## src/rtl/sync_fifo_param.sv

```systemverilog
// -----------------------------------------------------------------------------
// sync_fifo_param
//
// Single-clock parametrised FIFO with occupancy count, programmable
// almost-full / almost-empty thresholds and overflow / underflow error pulses.
//
// Parameters:
//   WIDTH    data word width in bits (>= 1)
//   DEPTH    number of entries, power of 2, >= 4
//   AF_LEVEL almost_full asserts when count >= AF_LEVEL (1..DEPTH)
//   AE_LEVEL almost_empty asserts when count <= AE_LEVEL (0..DEPTH-1)
//
// Ports:
//   clk           sole clock, rising edge
//   rst           asynchronous reset, active-high
//   wr / din      write request and write data
//   rd            read request (pop/acknowledge in FWFT mode)
//   dout          read data
//   empty, full, almost_empty, almost_full   status flags from count
//   count         current occupancy, 0..DEPTH
//   overflow      one-cycle pulse after a rejected write
//   underflow     one-cycle pulse after a rejected read
//
// Build option:
//   SYNC_FIFO_FWFT_EN  when defined, dout shows the head entry continuously
//                      (first-word-fall-through) and rd pops it; otherwise
//                      dout is registered and updates the cycle after an
//                      accepted read.
// -----------------------------------------------------------------------------
module sync_fifo_param #(
    parameter int WIDTH    = 8,
    parameter int DEPTH    = 16,
    parameter int AF_LEVEL = DEPTH - 4,
    parameter int AE_LEVEL = 2
) (
    input  logic                       clk,
    input  logic                       rst,
    input  logic                       wr,
    input  logic                       rd,
    input  logic [WIDTH-1:0]           din,
    output logic [WIDTH-1:0]           dout,
    output logic                       empty,
    output logic                       full,
    output logic                       almost_empty,
    output logic                       almost_full,
    output logic [$clog2(DEPTH):0]     count,
    output logic                       overflow,
    output logic                       underflow
);

    localparam int AW = $clog2(DEPTH);
    localparam int CW = AW + 1;

    localparam logic [CW-1:0] DEPTH_C = CW'(DEPTH);
    localparam logic [CW-1:0] AF_C    = CW'(AF_LEVEL);
    localparam logic [CW-1:0] AE_C    = CW'(AE_LEVEL);

    logic [WIDTH-1:0] mem_q [DEPTH];

    logic [AW-1:0] wr_ptr_q, wr_ptr_d;
    logic [AW-1:0] rd_ptr_q, rd_ptr_d;
    logic [CW-1:0] count_q,  count_d;
    logic          overflow_q,  overflow_d;
    logic          underflow_q, underflow_d;
    logic          wr_accept;
    logic          rd_accept;

    // Flags decode the registered count only, so they cannot glitch when
    // wr and rd arrive together.
    assign empty        = (count_q == '0);
    assign full         = (count_q == DEPTH_C);
    assign almost_empty = (count_q <= AE_C);
    assign almost_full  = (count_q >= AF_C);
    assign count        = count_q;
    assign overflow     = overflow_q;
    assign underflow    = underflow_q;

    always_comb begin
        // NOTE: every signal driven here gets a value on every path (defaults
        // first), otherwise synthesis infers a latch to hold the old value.
        wr_ptr_d    = wr_ptr_q;
        rd_ptr_d    = rd_ptr_q;
        count_d     = count_q;

        // A write into a full FIFO is still accepted when a read frees a slot
        // on the same edge; a read from an empty FIFO never is.
        wr_accept   = wr && (!full || rd);
        rd_accept   = rd && !empty;

        if (wr_accept) wr_ptr_d = wr_ptr_q + AW'(1);
        if (rd_accept) rd_ptr_d = rd_ptr_q + AW'(1);

        unique case ({wr_accept, rd_accept})
            2'b10:   count_d = count_q + CW'(1);
            2'b01:   count_d = count_q - CW'(1);
            default: count_d = count_q;
        endcase

        overflow_d  = wr && full && !rd;
        underflow_d = rd && empty;
    end

    // NOTE: clocked state uses non-blocking assignments so every flop samples
    // the pre-edge values; blocking here would create order-dependent races.
    always_ff @(posedge clk or posedge rst) begin
        if (rst) begin
            wr_ptr_q    <= '0;
            rd_ptr_q    <= '0;
            count_q     <= '0;
            overflow_q  <= 1'b0;
            underflow_q <= 1'b0;
        end else begin
            wr_ptr_q    <= wr_ptr_d;
            rd_ptr_q    <= rd_ptr_d;
            count_q     <= count_d;
            overflow_q  <= overflow_d;
            underflow_q <= underflow_d;
        end
    end

    // NOTE: the storage array has no reset; pointers and count define which
    // entries are valid, and leaving it unreset lets it map onto plain RAM.
    always_ff @(posedge clk) begin
        if (wr_accept) mem_q[wr_ptr_q] <= din;
    end

`ifdef SYNC_FIFO_FWFT_EN
    // Head entry is always visible; contents are meaningless while empty.
    assign dout = mem_q[rd_ptr_q];
`else
    logic [WIDTH-1:0] dout_q, dout_d;

    // Output register loads only on an accepted read and holds otherwise,
    // including across a rejected read.
    always_comb begin
        dout_d = dout_q;
        if (rd_accept) dout_d = mem_q[rd_ptr_q];
    end

    always_ff @(posedge clk or posedge rst) begin
        if (rst) dout_q <= '0;
        else     dout_q <= dout_d;
    end

    assign dout = dout_q;
`endif

endmodule

```

## config.mk

```make
export PLATFORM = asap7
export DESIGN_NAME = sync_fifo_param
export DESIGN_NICKNAME = d
export VERILOG_FILES = /design/src/rtl/sync_fifo_param.sv
export SDC_FILE = /design/constraint.sdc
export NUM_CORES = 1
export LEC_CHECK = 0
export BUFFER_PORTS_ARGS = -buffer_cell BUFx2_ASAP7_75t_R
export CAP_MARGIN = 20
export CORE_MARGIN = 1.5
export CORE_UTILIZATION = 67
export CORNER = BC
export DETAILED_ROUTE_END_ITERATION = 12
export GPL_TIMING_DRIVEN = 0
export PLACE_DENSITY = 0.94
export SYNTH_ARGS = -nofsm -noshare
export SYNTH_HDL_FRONTEND = slang
export SYNTH_SLANG_ARGS = --single-unit
```

## constraint.sdc

```tcl
# times in ps, capacitances in fF
create_clock -name clk -period 407 [get_ports clk]
set_input_delay 20.35 -clock clk [delete_from_list [all_inputs] [get_ports clk]]
set_output_delay 20.35 -clock clk [all_outputs]
set_load 0.5 [all_outputs]
```

## asap7_excerpts/config.mk

```make
# Some lines of asap7/config.mk
# The design's config.mk overrides what is set with ?=.
export DONT_USE_CELLS          = *x1p*_ASAP7* *xp*_ASAP7*
export DONT_USE_CELLS          += SDF* ICG*
export PLACE_DENSITY ?= 0.60
export MIN_ROUTING_LAYER       ?= M2
export MIN_CLK_ROUTING_LAYER   ?= M4
export MAX_ROUTING_LAYER       ?= M7
```

## asap7_excerpts/tech.lef

```lef
# Some lines of asap7/lef/asap7_tech_1x_201209.lef
LAYER M2
  TYPE ROUTING ;
  DIRECTION HORIZONTAL ;
  WIDTH 0.018 ;
  PITCH 0.045 0.036 ;
END M2
LAYER M3
  TYPE ROUTING ;
  DIRECTION VERTICAL ;
  PITCH 0.036 ;
  WIDTH 0.018 ;
END M3
LAYER M4
  TYPE ROUTING ;
  DIRECTION HORIZONTAL ;
  PITCH 0.048 ;
  WIDTH 0.024 ;
END M4
LAYER M5
  TYPE ROUTING ;
  DIRECTION VERTICAL ;
  PITCH 0.048 ;
  WIDTH 0.024 ;
END M5
LAYER M6
  TYPE ROUTING ;
  DIRECTION HORIZONTAL ;
  PITCH 0.064 ;
  WIDTH 0.032 ;
END M6
LAYER M7
  TYPE ROUTING ;
  DIRECTION VERTICAL ;
  PITCH 0.064 ;
  WIDTH 0.032 ;
  TYPE ROUTING ;
  DIRECTION VERTICAL ;
END M7
# Some lines of asap7/lef/asap7sc7p5t_28_R_1x_220121a.lef
SITE asap7sc7p5t
  CLASS CORE ;
  SIZE 0.054 BY 0.270 ;
END asap7sc7p5t
```

## asap7_excerpts/setRC.tcl

```tcl
# Some lines of asap7/setRC.tcl
# kohm/um and fF/um, for estimates until the routed wires are extracted.
set_layer_rc -layer M2 -resistance 4.62311E-02 -capacitance 1.84542E-01
set_layer_rc -layer M3 -resistance 3.63251E-02 -capacitance 1.53955E-01
set_layer_rc -layer M4 -resistance 2.03083E-02 -capacitance 1.89434E-01
set_layer_rc -layer M5 -resistance 1.93005E-02 -capacitance 1.71593E-01
set_layer_rc -layer M6 -resistance 1.18619E-02 -capacitance 1.76146E-01
set_layer_rc -layer M7 -resistance 1.25311E-02 -capacitance 1.47030E-01
set_wire_rc -signal -resistance 3.23151E-02 -capacitance 1.73323E-01
set_wire_rc -clock -resistance 5.13971E-02 -capacitance 1.44549E-01
```

## asap7_excerpts/cells.lib

```liberty
/* An excerpt, not the whole library; the values are those that the flow read. It holds, for a
   selection of cell families, the type with the most total area after synthesis of run 1. Some
   cells of the worst setup path after synthesis of run 1 are included. Delay tables are given for
   some arcs of that path, cut to the rows and columns near its slews and loads. Units and nominal
   conditions, the same in each file, are given once. Other cells, attributes and tables are
   omitted. */
/* asap7/lib/NLDM/asap7sc7p5t_AO_RVT_FF_nldm_211120.lib.gz */
library (asap7sc7p5t_AO_RVT_FF_nldm_211120) {
  delay_model : table_lookup;
  capacitive_load_unit (1,ff);
  leakage_power_unit : "1pW";
  time_unit : "1ps";
  voltage_unit : "1V";
  nom_temperature : 0;
  nom_voltage : 0.77;
  operating_conditions (PVT_0P77V_0C) {
    process : 1;
    temperature : 0;
    voltage : 0.77;
  }
  cell (AO21x1_ASAP7_75t_R) {
    area : 0.08748;
    leakage_power () {
      value : 82.0151;
    }
    pin (Y) {
      direction : output;
      function : "(A1 * A2) + (B)";
    }
    pin (A1) {
      direction : input;
      capacitance : 0.620008;
      rise_capacitance : 0.620008;
      fall_capacitance : 0.611597;
    }
    pin (A2) {
      direction : input;
      capacitance : 0.634173;
      rise_capacitance : 0.634173;
      fall_capacitance : 0.634001;
    }
    pin (B) {
      direction : input;
      capacitance : 0.634463;
      rise_capacitance : 0.626818;
      fall_capacitance : 0.634463;
    }
  }
}
/* asap7/lib/NLDM/asap7sc7p5t_INVBUF_RVT_FF_nldm_220122.lib.gz */
library (asap7sc7p5t_INVBUF_RVT_FF_nldm_211120) {
  lu_table_template (delay_template_7x7_x1) {
    variable_1 : input_net_transition;
    variable_2 : total_output_net_capacitance;
  }
  cell (INVx1_ASAP7_75t_R) {
    area : 0.04374;
    pin (Y) {
      direction : output;
      function : "!A";
      timing () {
        related_pin : "A";
        timing_sense : negative_unate;
        timing_type : combinational;
        cell_fall (delay_template_7x7_x1) {
          index_1 ("10, 20, 40");
          index_2 ("1.44, 2.88");
          values ( \
            "7.93671, 11.3697", \
            "10.1602, 14.3589", \
            "13.0167, 18.6943" \
          );
        }
      }
    }
    pin (A) {
      direction : input;
      capacitance : 0.683716;
      rise_capacitance : 0.683678;
      fall_capacitance : 0.683716;
    }
  }
}
/* asap7/lib/NLDM/asap7sc7p5t_SIMPLE_RVT_FF_nldm_211120.lib.gz */
library (asap7sc7p5t_SIMPLE_RVT_FF_nldm_250407) {
  lu_table_template (delay_template_7x7) {
    variable_1 : input_net_transition;
    variable_2 : total_output_net_capacitance;
  }
  cell (AND2x2_ASAP7_75t_R) {
    area : 0.08748;
    cell_leakage_power : 91.3895;
    leakage_power () {
      value : 91.3895;
    }
    pin (Y) {
      direction : output;
      function : "(A * B)";
    }
    pin (A) {
      direction : input;
      capacitance : 0.565527;
      rise_capacitance : 0.565527;
      fall_capacitance : 0.554236;
    }
    pin (B) {
      direction : input;
      capacitance : 0.577011;
      rise_capacitance : 0.576139;
      fall_capacitance : 0.577011;
    }
  }
  cell (AND5x2_ASAP7_75t_R) {
    area : 0.2916;
    pin (Y) {
      direction : output;
      function : "(A * B * C * D * E)";
      timing () {
        related_pin : "D";
        timing_sense : positive_unate;
        timing_type : combinational;
        cell_fall (delay_template_7x7) {
          index_1 ("20, 40, 80, 160");
          index_2 ("5.76, 11.52");
          values ( \
            "30.6529, 37.8463", \
            "36.9387, 44.1277", \
            "46.3785, 53.697", \
            "59.9535, 67.5089" \
          );
        }
      }
    }
    pin (A) {
      direction : input;
      capacitance : 1.08663;
      rise_capacitance : 1.08328;
      fall_capacitance : 1.08663;
    }
    pin (B) {
      direction : input;
      capacitance : 1.0386;
      rise_capacitance : 1.0386;
      fall_capacitance : 1.00759;
    }
    pin (C) {
      direction : input;
      capacitance : 1.07039;
      rise_capacitance : 1.07039;
      fall_capacitance : 1.03911;
    }
    pin (D) {
      direction : input;
      capacitance : 1.03709;
      rise_capacitance : 1.03709;
      fall_capacitance : 1.00225;
    }
    pin (E) {
      direction : input;
      capacitance : 1.02537;
      rise_capacitance : 1.02537;
      fall_capacitance : 0.990492;
    }
  }
  cell (OR3x1_ASAP7_75t_R) {
    area : 0.08748;
    pin (Y) {
      direction : output;
      function : "(A) + (B) + (C)";
      timing () {
        related_pin : "C";
        timing_sense : positive_unate;
        timing_type : combinational;
        cell_fall (delay_template_7x7) {
          index_1 ("5, 10, 20, 40");
          index_2 ("0.72, 1.44");
          values ( \
            "19.7481, 22.3152", \
            "20.6325, 23.1986", \
            "22.3352, 24.8895", \
            "24.8863, 27.5249" \
          );
        }
      }
    }
    pin (A) {
      direction : input;
      capacitance : 0.653695;
      rise_capacitance : 0.653695;
      fall_capacitance : 0.652467;
    }
    pin (B) {
      direction : input;
      capacitance : 0.613187;
      rise_capacitance : 0.60146;
      fall_capacitance : 0.613187;
    }
    pin (C) {
      direction : input;
      capacitance : 0.646268;
      rise_capacitance : 0.633163;
      fall_capacitance : 0.646268;
    }
  }
  cell (XNOR2x2_ASAP7_75t_R) {
    area : 0.16038;
    pin (Y) {
      direction : output;
      function : "(A * B) + (!A * !B)";
      timing () {
        related_pin : "B";
        timing_sense : non_unate;
        timing_type : combinational;
        cell_rise (delay_template_7x7) {
          index_1 ("5, 10");
          index_2 ("1.44, 2.88");
          values ( \
            "20.2804, 22.5535", \
            "21.748, 24.0141" \
          );
        }
      }
    }
    pin (A) {
      direction : input;
      capacitance : 1.08224;
      rise_capacitance : 1.07583;
      fall_capacitance : 1.08224;
    }
    pin (B) {
      direction : input;
      capacitance : 1.01434;
      rise_capacitance : 1.01434;
      fall_capacitance : 0.918217;
    }
  }
}
/* asap7/lib/NLDM/asap7sc7p5t_SEQ_RVT_FF_nldm_220123.lib */
library (asap7sc7p5t_SEQ_RVT_FF_nldm_220123) {
  cell (DFFHQNx1_ASAP7_75t_R) {
    area : 0.2916;
    leakage_power () {
      value : 150.698;
    }
    pin (QN) {
      direction : output;
      function : "IQN";
    }
    pin (CLK) {
      direction : input;
      capacitance : 0.52201;
      rise_capacitance : 0.517449;
      fall_capacitance : 0.52201;
    }
    pin (D) {
      direction : input;
      capacitance : 0.62135;
      rise_capacitance : 0.62135;
      fall_capacitance : 0.619256;
    }
    ff (IQN,IQNN) {
      clocked_on : "CLK";
      next_state : "!D";
    }
  }
}
```

[Word-level counts from Yosys, hierarchy flattened]
Memories as Yosys holds them, arrays and structs flattened. A register that Yosys moved wholly into a read port is not among the register bits.
Index checks and enable logic that the tools add are counted.
W data, S select, Z words.
Word-level totals
  flip-flop bits (word level): 15
  memories kept: 1
  RAM bits: 128
  word-level logic and storage cells: 29
Memories
  mem_q: depth 16, width 8, rd ports 1, clocked after memory_dff 1, write ports 1, RTL line 58  | logic [WIDTH-1:0] mem_q [DEPTH];
Operators by class
  multiplexer cells: 3
  add/subtract/negate cells: 4
  reduce and logical (&&, ||, !) cells: 11
  $lt $le $gt $ge: 2
  equal/unequal tests: 3
Operators by type and width (count)
  $pmux W5 S2: 1
  $add A4 B1 Y4 const B: 2
  $add A5 B1 Y5 const B: 1
  $eq A5 B5 Y1 const B: 1
  $ge A5 B4 Y1 const B: 1
  $le A5 B2 Y1 const B: 1
  $logic_and A1 B1 Y1: 5
  $logic_not A5 Y1: 1
  $sub A5 B1 Y5 const B: 1
  $logic_not A1 Y1: 3
  $eq A2 B1 Y1 const B: 1
  $eq A2 B2 Y1 const B: 1
  $mux W1: 2
  $reduce_bool A2 Y1: 1
  $logic_or A1 B1 Y1: 1

[Logic depth before layout (Yosys ltp)]
Gate-level depths: netlist of run 1.
  depth in word-level cells: 6
  mapped depth: 9
  depth with buffers taken out: 8

[Worst setup path after synthesis of run 1]
Ideal clock, no wire load.
  path kind: register to register
  start: register count_q[2] (netlist: count[2])
  end: register count_q[3] (netlist: count[3])
  data required time: 392.3 ps
  arrival time: 242.9 ps
  cell stages (with the launch flop): 10
  clock period less this slack: 257.6 ps
  slack: 149.4 ps
  buffers on the path: 1
  cell sequence: DFFASRHQNx1 > AND5x2 > OR3x1 > BUFx2 > FAx1 > INVx1 > FAx1 > OAI21x1 > OA22x2 > XNOR2x2
Between the ends
  elaborated cells between the ends (all ways): 13
  classes of those cells: add/sub: 2; eq/ne: 3; mux: 1; reduce/logical: 7
RTL lines
  from (decl): RTL line 62  | logic [CW-1:0] count_q, count_d;
  from (signal assigned): RTL line 115  | count_q <= count_d;
  $logic_not A5 Y1 (*): RTL line 70  | assign empty = (count_q == '0);
  named net empty: RTL line 42  | output logic empty,
  $logic_not A1 Y1 (*): RTL line 88  | rd_accept = rd && !empty;
  $logic_and A1 B1 Y1 (*): RTL line 88
  $eq A2 B1 Y1 / $eq A2 B2 Y1 (equally long branches): RTL line 93  | unique case ({wr_accept, rd_accept})
  $pmux W5 S2 / $reduce_bool A2 Y1 (equally long branches)
The timed path passes the listed nets; every way through them passes the cells marked *.
A chain may end at the register's enable or synchronous reset.

[Worst setup path after layout of run 1]
  start: register count_q[2] (netlist: count[2])
  end: register count_q[3] (netlist: count[3])
Between the ends
  cells in the longest elaborated chain, start to end: 6
  elaborated cells between the ends (all ways): 13
  classes of those cells: add/sub: 2; eq/ne: 3; mux: 1; reduce/logical: 7
Ends and longest elaborated chain
  $eq A5 B5 Y1: RTL line 71  | assign full = (count_q == DEPTH_C);
  $logic_not A1 Y1: RTL line 87  | wr_accept = wr && (!full || rd);
  $logic_or A1 B1 Y1: RTL line 87
  $logic_and A1 B1 Y1: RTL line 87
  $eq A2 B1 Y1 / $eq A2 B2 Y1 (equally long branches): RTL line 93
  $pmux W5 S2 / $reduce_bool A2 Y1 (equally long branches)
Parallel ways exist; a longest one is shown, timed or not.

[Cells and area after synthesis of run 1, for the excerpt's cell types]
Instances and area
  DFFHQNx1: count 128, area 37.325 um^2
  AO21x1: count 178, area 15.571 um^2
  AND2x2: count 76, area 6.648 um^2
  INVx1: count 68, area 2.974 um^2
  XNOR2x2: count 8, area 1.283 um^2
  AND5x2: count 1, area 0.292 um^2
  OR3x1: count 3, area 0.262 um^2
  types not in the excerpt (24): count 320, area 42.369 um^2
  total: count 782, area 106.726 um^2

[Worst setup path after synthesis of run 1, arc by arc]
Ideal clock, no wire load.
Launch
  path kind: register to register
  clock arrival at the launching flip-flop: 0.0 ps
Arcs
  DFFASRHQNx1: pins CLK -> QN, transitions rise -> fall, input slew 0.0 ps, load 5.99 fF, cell delay 55.5 ps, output arrival 55.5 ps
  AND5x2: pins D -> Y, transitions fall -> fall, input slew 41.5 ps, load 4.48 fF, cell delay 35.7 ps, output arrival 91.2 ps
  OR3x1: pins C -> Y, transitions fall -> fall, input slew 15.7 ps, load 0.58 fF, cell delay 21.1 ps, output arrival 112.2 ps
  BUFx2: pins A -> Y, transitions fall -> fall, input slew 8.0 ps, load 6.78 fF, cell delay 21.6 ps, output arrival 133.9 ps
  FAx1: pins CI -> CON, transitions fall -> rise, input slew 19.7 ps, load 1.28 fF, cell delay 20.9 ps, output arrival 154.8 ps
  INVx1: pins A -> Y, transitions rise -> fall, input slew 35.4 ps, load 1.65 fF, cell delay 13.1 ps, output arrival 167.9 ps
  FAx1: pins CI -> CON, transitions fall -> rise, input slew 16.1 ps, load 1.98 fF, cell delay 23.6 ps, output arrival 191.5 ps
  OAI21x1: pins B -> Y, transitions rise -> fall, input slew 41.9 ps, load 0.56 fF, cell delay 11.7 ps, output arrival 203.2 ps
  OA22x2: pins B1 -> Y, transitions fall -> fall, input slew 13.8 ps, load 0.92 fF, cell delay 20.0 ps, output arrival 223.2 ps
  XNOR2x2: pins B -> Y, transitions fall -> rise, input slew 7.7 ps, load 0.62 fF, cell delay 19.8 ps, output arrival 242.9 ps
At the end point
  arrival time: 242.9 ps
  data required time: 392.3 ps
  slack: 149.4 ps

==> flow_metrics.tcl, run 1 <==
set metrics [dict create \
    status "finished clean" \
    fin_nets 896 \
    ys_seq_area_frac 0.4314 \
    rows 46 \
    clkSinkCount 151 \
    n_fill_cell 569 \
    ys_types 31 \
    period_minus_slack_ps 273.3 \
    clockBufferDepth 2 \
    root_buffer "BUFx4" \
    num_vias 8127 \
    hpwl_mm 1.787 \
    clkTransAtPathRegs_ps 12 \
    synth_flop_cell "DFFHQNx1" \
    path_class "register to register" \
    crit_required_ps 457 \
    grt_use_total 0.1333 \
    place_congestion 0.6131 \
    rrSetupSlack_ps 134 \
    synth.cell_area_um2 106.7 \
    final_util 0.7767 \
    fin_ws_ps 133.7 \
    overflow 0 \
    antenna_left 0 \
    r2r-start "count[2]$_DFFE_PP0P_" \
    cts_tree "done" \
    portBuffers 30 \
    timing.final.crit_share 0.6714 \
    synth.top_cells.by_area "DFFHQNx1, AO21x1, DFFASRHQNx1" \
    synth_top_cell_by_area "DFFHQNx1" \
    maxCapViolCount 0 \
    cp_max_fo 6 \
    viasPerCell 8.234 \
    htree_num_levels 4 \
    worst_pin_slew_ps 147.9 \
    totalWireLength_mm 2.685 \
    die-width_um 15.62 \
    slew_violations 0 \
    drtIter0Drc 284 \
    clock_skew_ps 7.519 \
    grt_pass1_vias 7409 \
    rsz0062_at_grt "no" \
    grt_pass1_wl_mm 4.057 \
    yosysWarnings 1 \
    cts_setup_buffers 0 \
    final-setup-viol-count 0 \
    cp-start-kind "register" \
    timing.fmax_mhz 3659 \
    wl_per_cell_um 2.720 \
    antenna_cells 0 \
    dieArea_um2 244.0 \
    core_area_um2 156.3 \
    pre_cts_ws_ps 137.9 \
    initial_core_util 0.6830 \
    synth_top_area_frac 0.3497 \
    drc_errors 0 \
    die_h_um 15.62 \
    cts_inserted_buffers 17 \
    yosysMostFrequentCell "AO21x1" \
    clock_latency_ps 68 \
    max_slew_margin 0.5378 \
    irDropWorstVdd_uv 7419 \
    grt_max_degree 24 \
    synth_commonest_cells "AO21x1, DFFHQNx1, AND2x2" \
    critPathCaptureType "register" \
    reg2reg_depth 9 \
    p_leak_nw 66.03 \
    syn_area_per_cell_um2 0.1365 \
    area_delta_synth_final_pct 13.73 \
    synthArstFlopShare 0.1523 \
    ys_seq_elements 151 \
    timing.final.hold_violations 0 \
    syn_inst 782 \
    arrival_ps 323 \
    power_density_nw_per_um2 29450 \
    fin_tns_setup_ps 0 \
    firstDrtPassIters 4 \
    hold_path.class "input pin to asynchronous set/reset pin" \
    timing.rr.end "count[3]$_DFFE_PP0P_" \
    drive_gt1_frac 0.3117 \
    pin_count 31 \
]
## power by group
group	internal, mW	switching, mW
combinational	0.767	0.826
sequential	1.07	0.228
clock	0.450	0.233
total	2.29	1.29
## final cells by class
class	count	area, µm²	area share
buffer	62	5.205	0.04288
clock buffer	28	6.357	0.05237
clock inverter	4	0.3499	0.002883
inverter	68	2.974	0.02450
multi-input combinational	500	52.46	0.4322
sequential	151	46.04	0.3793
tap	92	2.683	0.02210
tie	23	1.006	0.008288
timing repair buffer	59	4.301	0.03544
## timing repair
item                                   in CTS  in global routing
hold buffers                               23                  6
endpoints found under the hold margin      74                 15
resized for setup                           0                  0
## logic make-up (layout without fill, tap and decap cells)
group / Yosys count / after routing / synth area share
adders and majority gates: 2 / 2 / 0.003825
buffers and inverters: 130 / 221 / 0.07664
other: 1 / 23 / 0.0004098
and+or+nand+nor: 166 / 166 / 0.1391
xor gates and xnor gates: 8 / 8 / 0.01202
AOI/OAI and AO/OA: 324 / 324 / 0.3366
DFF: 151 / 151 / 0.4314
## per-layer routing
layer / global-route usage / routed length, µm / up-vias
M7: 0 / 0 / -
M2: 0.2750 / 767 / 4288
M5: 0.04267 / 109 / 12
M6: 0 / 7 / 0
M3: 0.2787 / 1354 / 846
M1: - / - / 2880
M4: 0.05227 / 446 / 101
## per-stage QoR
stage               total power, mW  hold slack, ps  std cells  area (µm²)
floorplan                     2.603           22.63        804       107.7
global placement              2.811           38.82        926       112.6
detailed placement            2.848           39.16        926       112.6
CTS                           3.532         0.03899        981       120.9
global route                  3.644           2.870        987       121.4
finish                        3.574           3.246        987       121.4
## registers in the layout, summed over array words and instances, names as in the netlist
register and count:
wr_ptr_q 4, dout 8, overflow 1, rd_ptr_q 4
mem_q 128, count 5, underflow 1
## how the worst max path moves through the flow
stage / end / startpoint / slack, ps / cells past startpoint
2_1_floorplan: count[3]$_DFFE_PP0P_ / count[2]$_DFFE_PP0P_ / 149 / 9
3_3_place_gp: count[3]$_DFFE_PP0P_ / count[2]$_DFFE_PP0P_ / 141 / 9
3_5_place_dp: count[3]$_DFFE_PP0P_ / count[2]$_DFFE_PP0P_ / 138 / 9
4_1_cts: count[3]$_DFFE_PP0P_ / count[2]$_DFFE_PP0P_ / 137 / 9
5_1_grt: count[3]$_DFFE_PP0P_ / count[2]$_DFFE_PP0P_ / 125 / 9
6_report: count[3]$_DFFE_PP0P_ / count[2]$_DFFE_PP0P_ / 134 / 9
## worst max-delay path, stage by stage, from the launching register on
cell         delay [ps]
DFFASRHQNx1          61
AND5x2               38
OR3x1                22
BUFx2                22
FAx1                 23
INVx1                14
FAx1                 25
OAI21x1              12
OA22x2               20
XNOR2x2              20
## cells in the final DEF (no fill, tap or decap), types with 6 or more instances in the layout
master	n
NAND2x1	24
INVx1	68
BUFx2	107
DFFHQNx1	128
BUFx3	6
AOI221x1	28
AOI211x1	7
TIEHIx1	23
BUFx4f	8
AO21x1	178
OA211x2	6
BUFx10	16
OA21x2	18
AO222x2	8
XNOR2x2	8
DFFASRHQNx1	23
AND2x2	76
AOI21x1	73
AND3x1	48
OR2x2	6
(Power assumes the default switching activity.)
==> run 2: changes to the inputs <==
CORE_UTILIZATION = 56   (was 67)
PLACE_DENSITY = 0.85   (was 0.94)
clock period = 221 ps   (was 407 ps; I/O delays follow)
==> run 2 against run 1 <==
Compared with the run above: the run now ends with negative setup slack unresolved; setup slack got worse by 140 ps; sequential power rose by 81%; clock skew fell by 2.9 ps; combinational power rose by 100%; sequential share of layout area fell by 1.3 points; fmax rose by 19%; largest power group unchanged.
==> flow_metrics.tcl, run 2 (synthesis gave the netlist of run 1 again) <==
set metrics [dict create \
    cp_max_fo 2 \
    worst_pin_slew_ps 149.4 \
    power_density_nw_per_um2 53210 \
    p_leak_nw 69.42 \
    irDropWorstVdd_uv 12790 \
    die_h_um 16.81 \
    cts_inserted_buffers 17 \
    fin_nets 924 \
    fin_ws_ps -7.852 \
    crit_top_cell "FAx1" \
    drive_gt1_frac 0.3337 \
    timing.final.crit_share 1.036 \
    final_cell_mix "AO21x1, DFFHQNx1, BUFx2, AOI21x1, AND2x2" \
    clockBufferDepth 2 \
    clock_skew_ps 4.645 \
    die-width_um 16.81 \
    clkTransAtPathRegs_ps 13 \
    finalPower_mw 6.681 \
    design_area_um2 125.6 \
    area_delta_synth_final_pct 17.65 \
    status "finished, violations left" \
    dpl.cell_count 934 \
    overflow 0 \
    portBuffers 30 \
    max_slew_margin 0.5332 \
    firstDrtPassIters 4 \
    hpwl_mm 1.753 \
    critPathMaxStageDelay_ps 46 \
    final_common_cell "AO21x1" \
    timing.fmax_mhz 4370 \
    core_area_um2 185.9 \
    m2_length_um 857 \
    period_minus_slack_ps 228.9 \
    drtIter0Drc 171 \
    slowest_stage "DFFASRHQNx1" \
    antenna_left 0 \
    fin_tns_setup_ps -19.40 \
    grt_pass1_wl_mm 3.822 \
    n_fill_cell 807 \
    wl_per_cell_um 2.549 \
    grt_max_degree 24 \
    hold_path.class "input pin to register" \
    arrival_ps 277 \
    antenna_cells 0 \
    totalWireLength_mm 2.608 \
    largest_reg_flops 128 \
    pin_count 31 \
    violations "negative setup slack" \
    htree_num_levels 4 \
    timing.hold.ws_ps 3.219 \
    cp-start-kind "register" \
    regMostFlops "mem_q" \
    critPathTopFamily "simple AND/OR/NAND/NOR gates" \
    clkSinkCount 151 \
    num_vias 8004 \
    initial_core_util 0.5741 \
    grt_pass1_vias 7023 \
    timing.final.hold_violations 0 \
    place_area_um2 112.8 \
    grt_use_total 0.1088 \
    place_congestion 0.5965 \
    critPathCaptureType "register" \
    final-setup-viol-count 12 \
    pre_cts_ws_ps -42.83 \
    path_class "register to register" \
    rsz0062_at_grt "yes" \
    slew_violations 0 \
    final_util 0.6755 \
    clock_latency_ps 65 \
    drc_errors 0 \
    rows 50 \
    dieArea_um2 282.4 \
    viasPerCell 7.824 \
    maxCapViolCount 0 \
    fin_cells 1023 \
    m4_length_um 399 \
    crit_required_ps 269 \
    root_buffer "BUFx4" \
    wl_m3_mm 1.274 \
    crit_buf_inv 1 \
    cts_tree "done" \
    crit_chain "AND5x2 > OR3x1 > FAx1 > INVx1 > FAx1 > OAI21x1 > OA22x2 > XNOR2x2" \
]
-- run 2: changes by cell type in the layout (fill, tap and decap cells not counted), moves of 2 or more --
cell / delta
AND2x2: -6
INVx6: +4
BUFx12f: +6
BUFx12: -4
AND2x4: +6
CKINVDCx6p67: +2
BUFx4f: -3
BUFx2: -2
BUFx6f: +7
BUFx3: +17
-- run 2: timing repair --
action,4_1_cts,5_1_grt
gates resized for setup,2,39
endpoints found under the hold margin,91,0
cloned,0,7
setup endpoints to repair,3,119
pin swaps,4,4
hold buffers,31,0
setup buffers,11,11
-- run 2: per-layer routing --
| metal | share of wire | global-route usage |
|---|---|---|
| M4 | 0.15 | 0.03490 |
| M3 | 0.49 | 0.2180 |
| M2 | 0.33 | 0.2440 |
| M7 | 0 | 0 |
| M6 | 0 | 0 |
| M5 | 0.029 | 0.03306 |
-- run 2: final timing paths --
| check | from | end | slack (ps) | depth (start not counted) |
|---|---|---|---|---|
| worst max-delay path | count[4]$_DFFE_PP0P_ | count[3]$_DFFE_PP0P_ | -8 | 8 |
| worst min-delay path | din[7] | mem_q[1][7]$_DFFE_PP_ | 3 | 4 |
| worst max register to register | count[4]$_DFFE_PP0P_ | count[3]$_DFFE_PP0P_ | -8 | 8 |
| worst min register to register | mem_q[0][3]$_DFFE_PP_ | mem_q[0][3]$_DFFE_PP_ | 45 | 2 |
| max in group asynchronous | rst | count[3]$_DFFE_PP0P_ | 185 | 4 |
| min in group asynchronous | rst | rd_ptr_q[3]$_DFFE_PP0P_ | 8 | 4 |
-- run 2: report_power, final --
part	total (mW)	internal (mW)	switching, mW
clock network	1.13	0.651	0.479
logic	3.20	1.62	1.58
registers	2.35	1.97	0.385
-- run 2: worst min-delay path, cell delays in order --
cell	delay, ps
BUFx2	10
BUFx2	15
BUFx2	21
AO21x1	18
-- run 2: area by class of cell --
cell class	count	area [µm²]	area share
sequential	151	46.04	0.3667
buffer	60	6.036	0.04807
clock inverter	12	1.677	0.01335
clock buffer	20	4.680	0.03727
tie	23	1.006	0.008012
tap	100	2.916	0.02322
multi-input combinational	500	52.87	0.4210
inverter	68	2.974	0.02369
timing repair buffer	89	7.363	0.05864
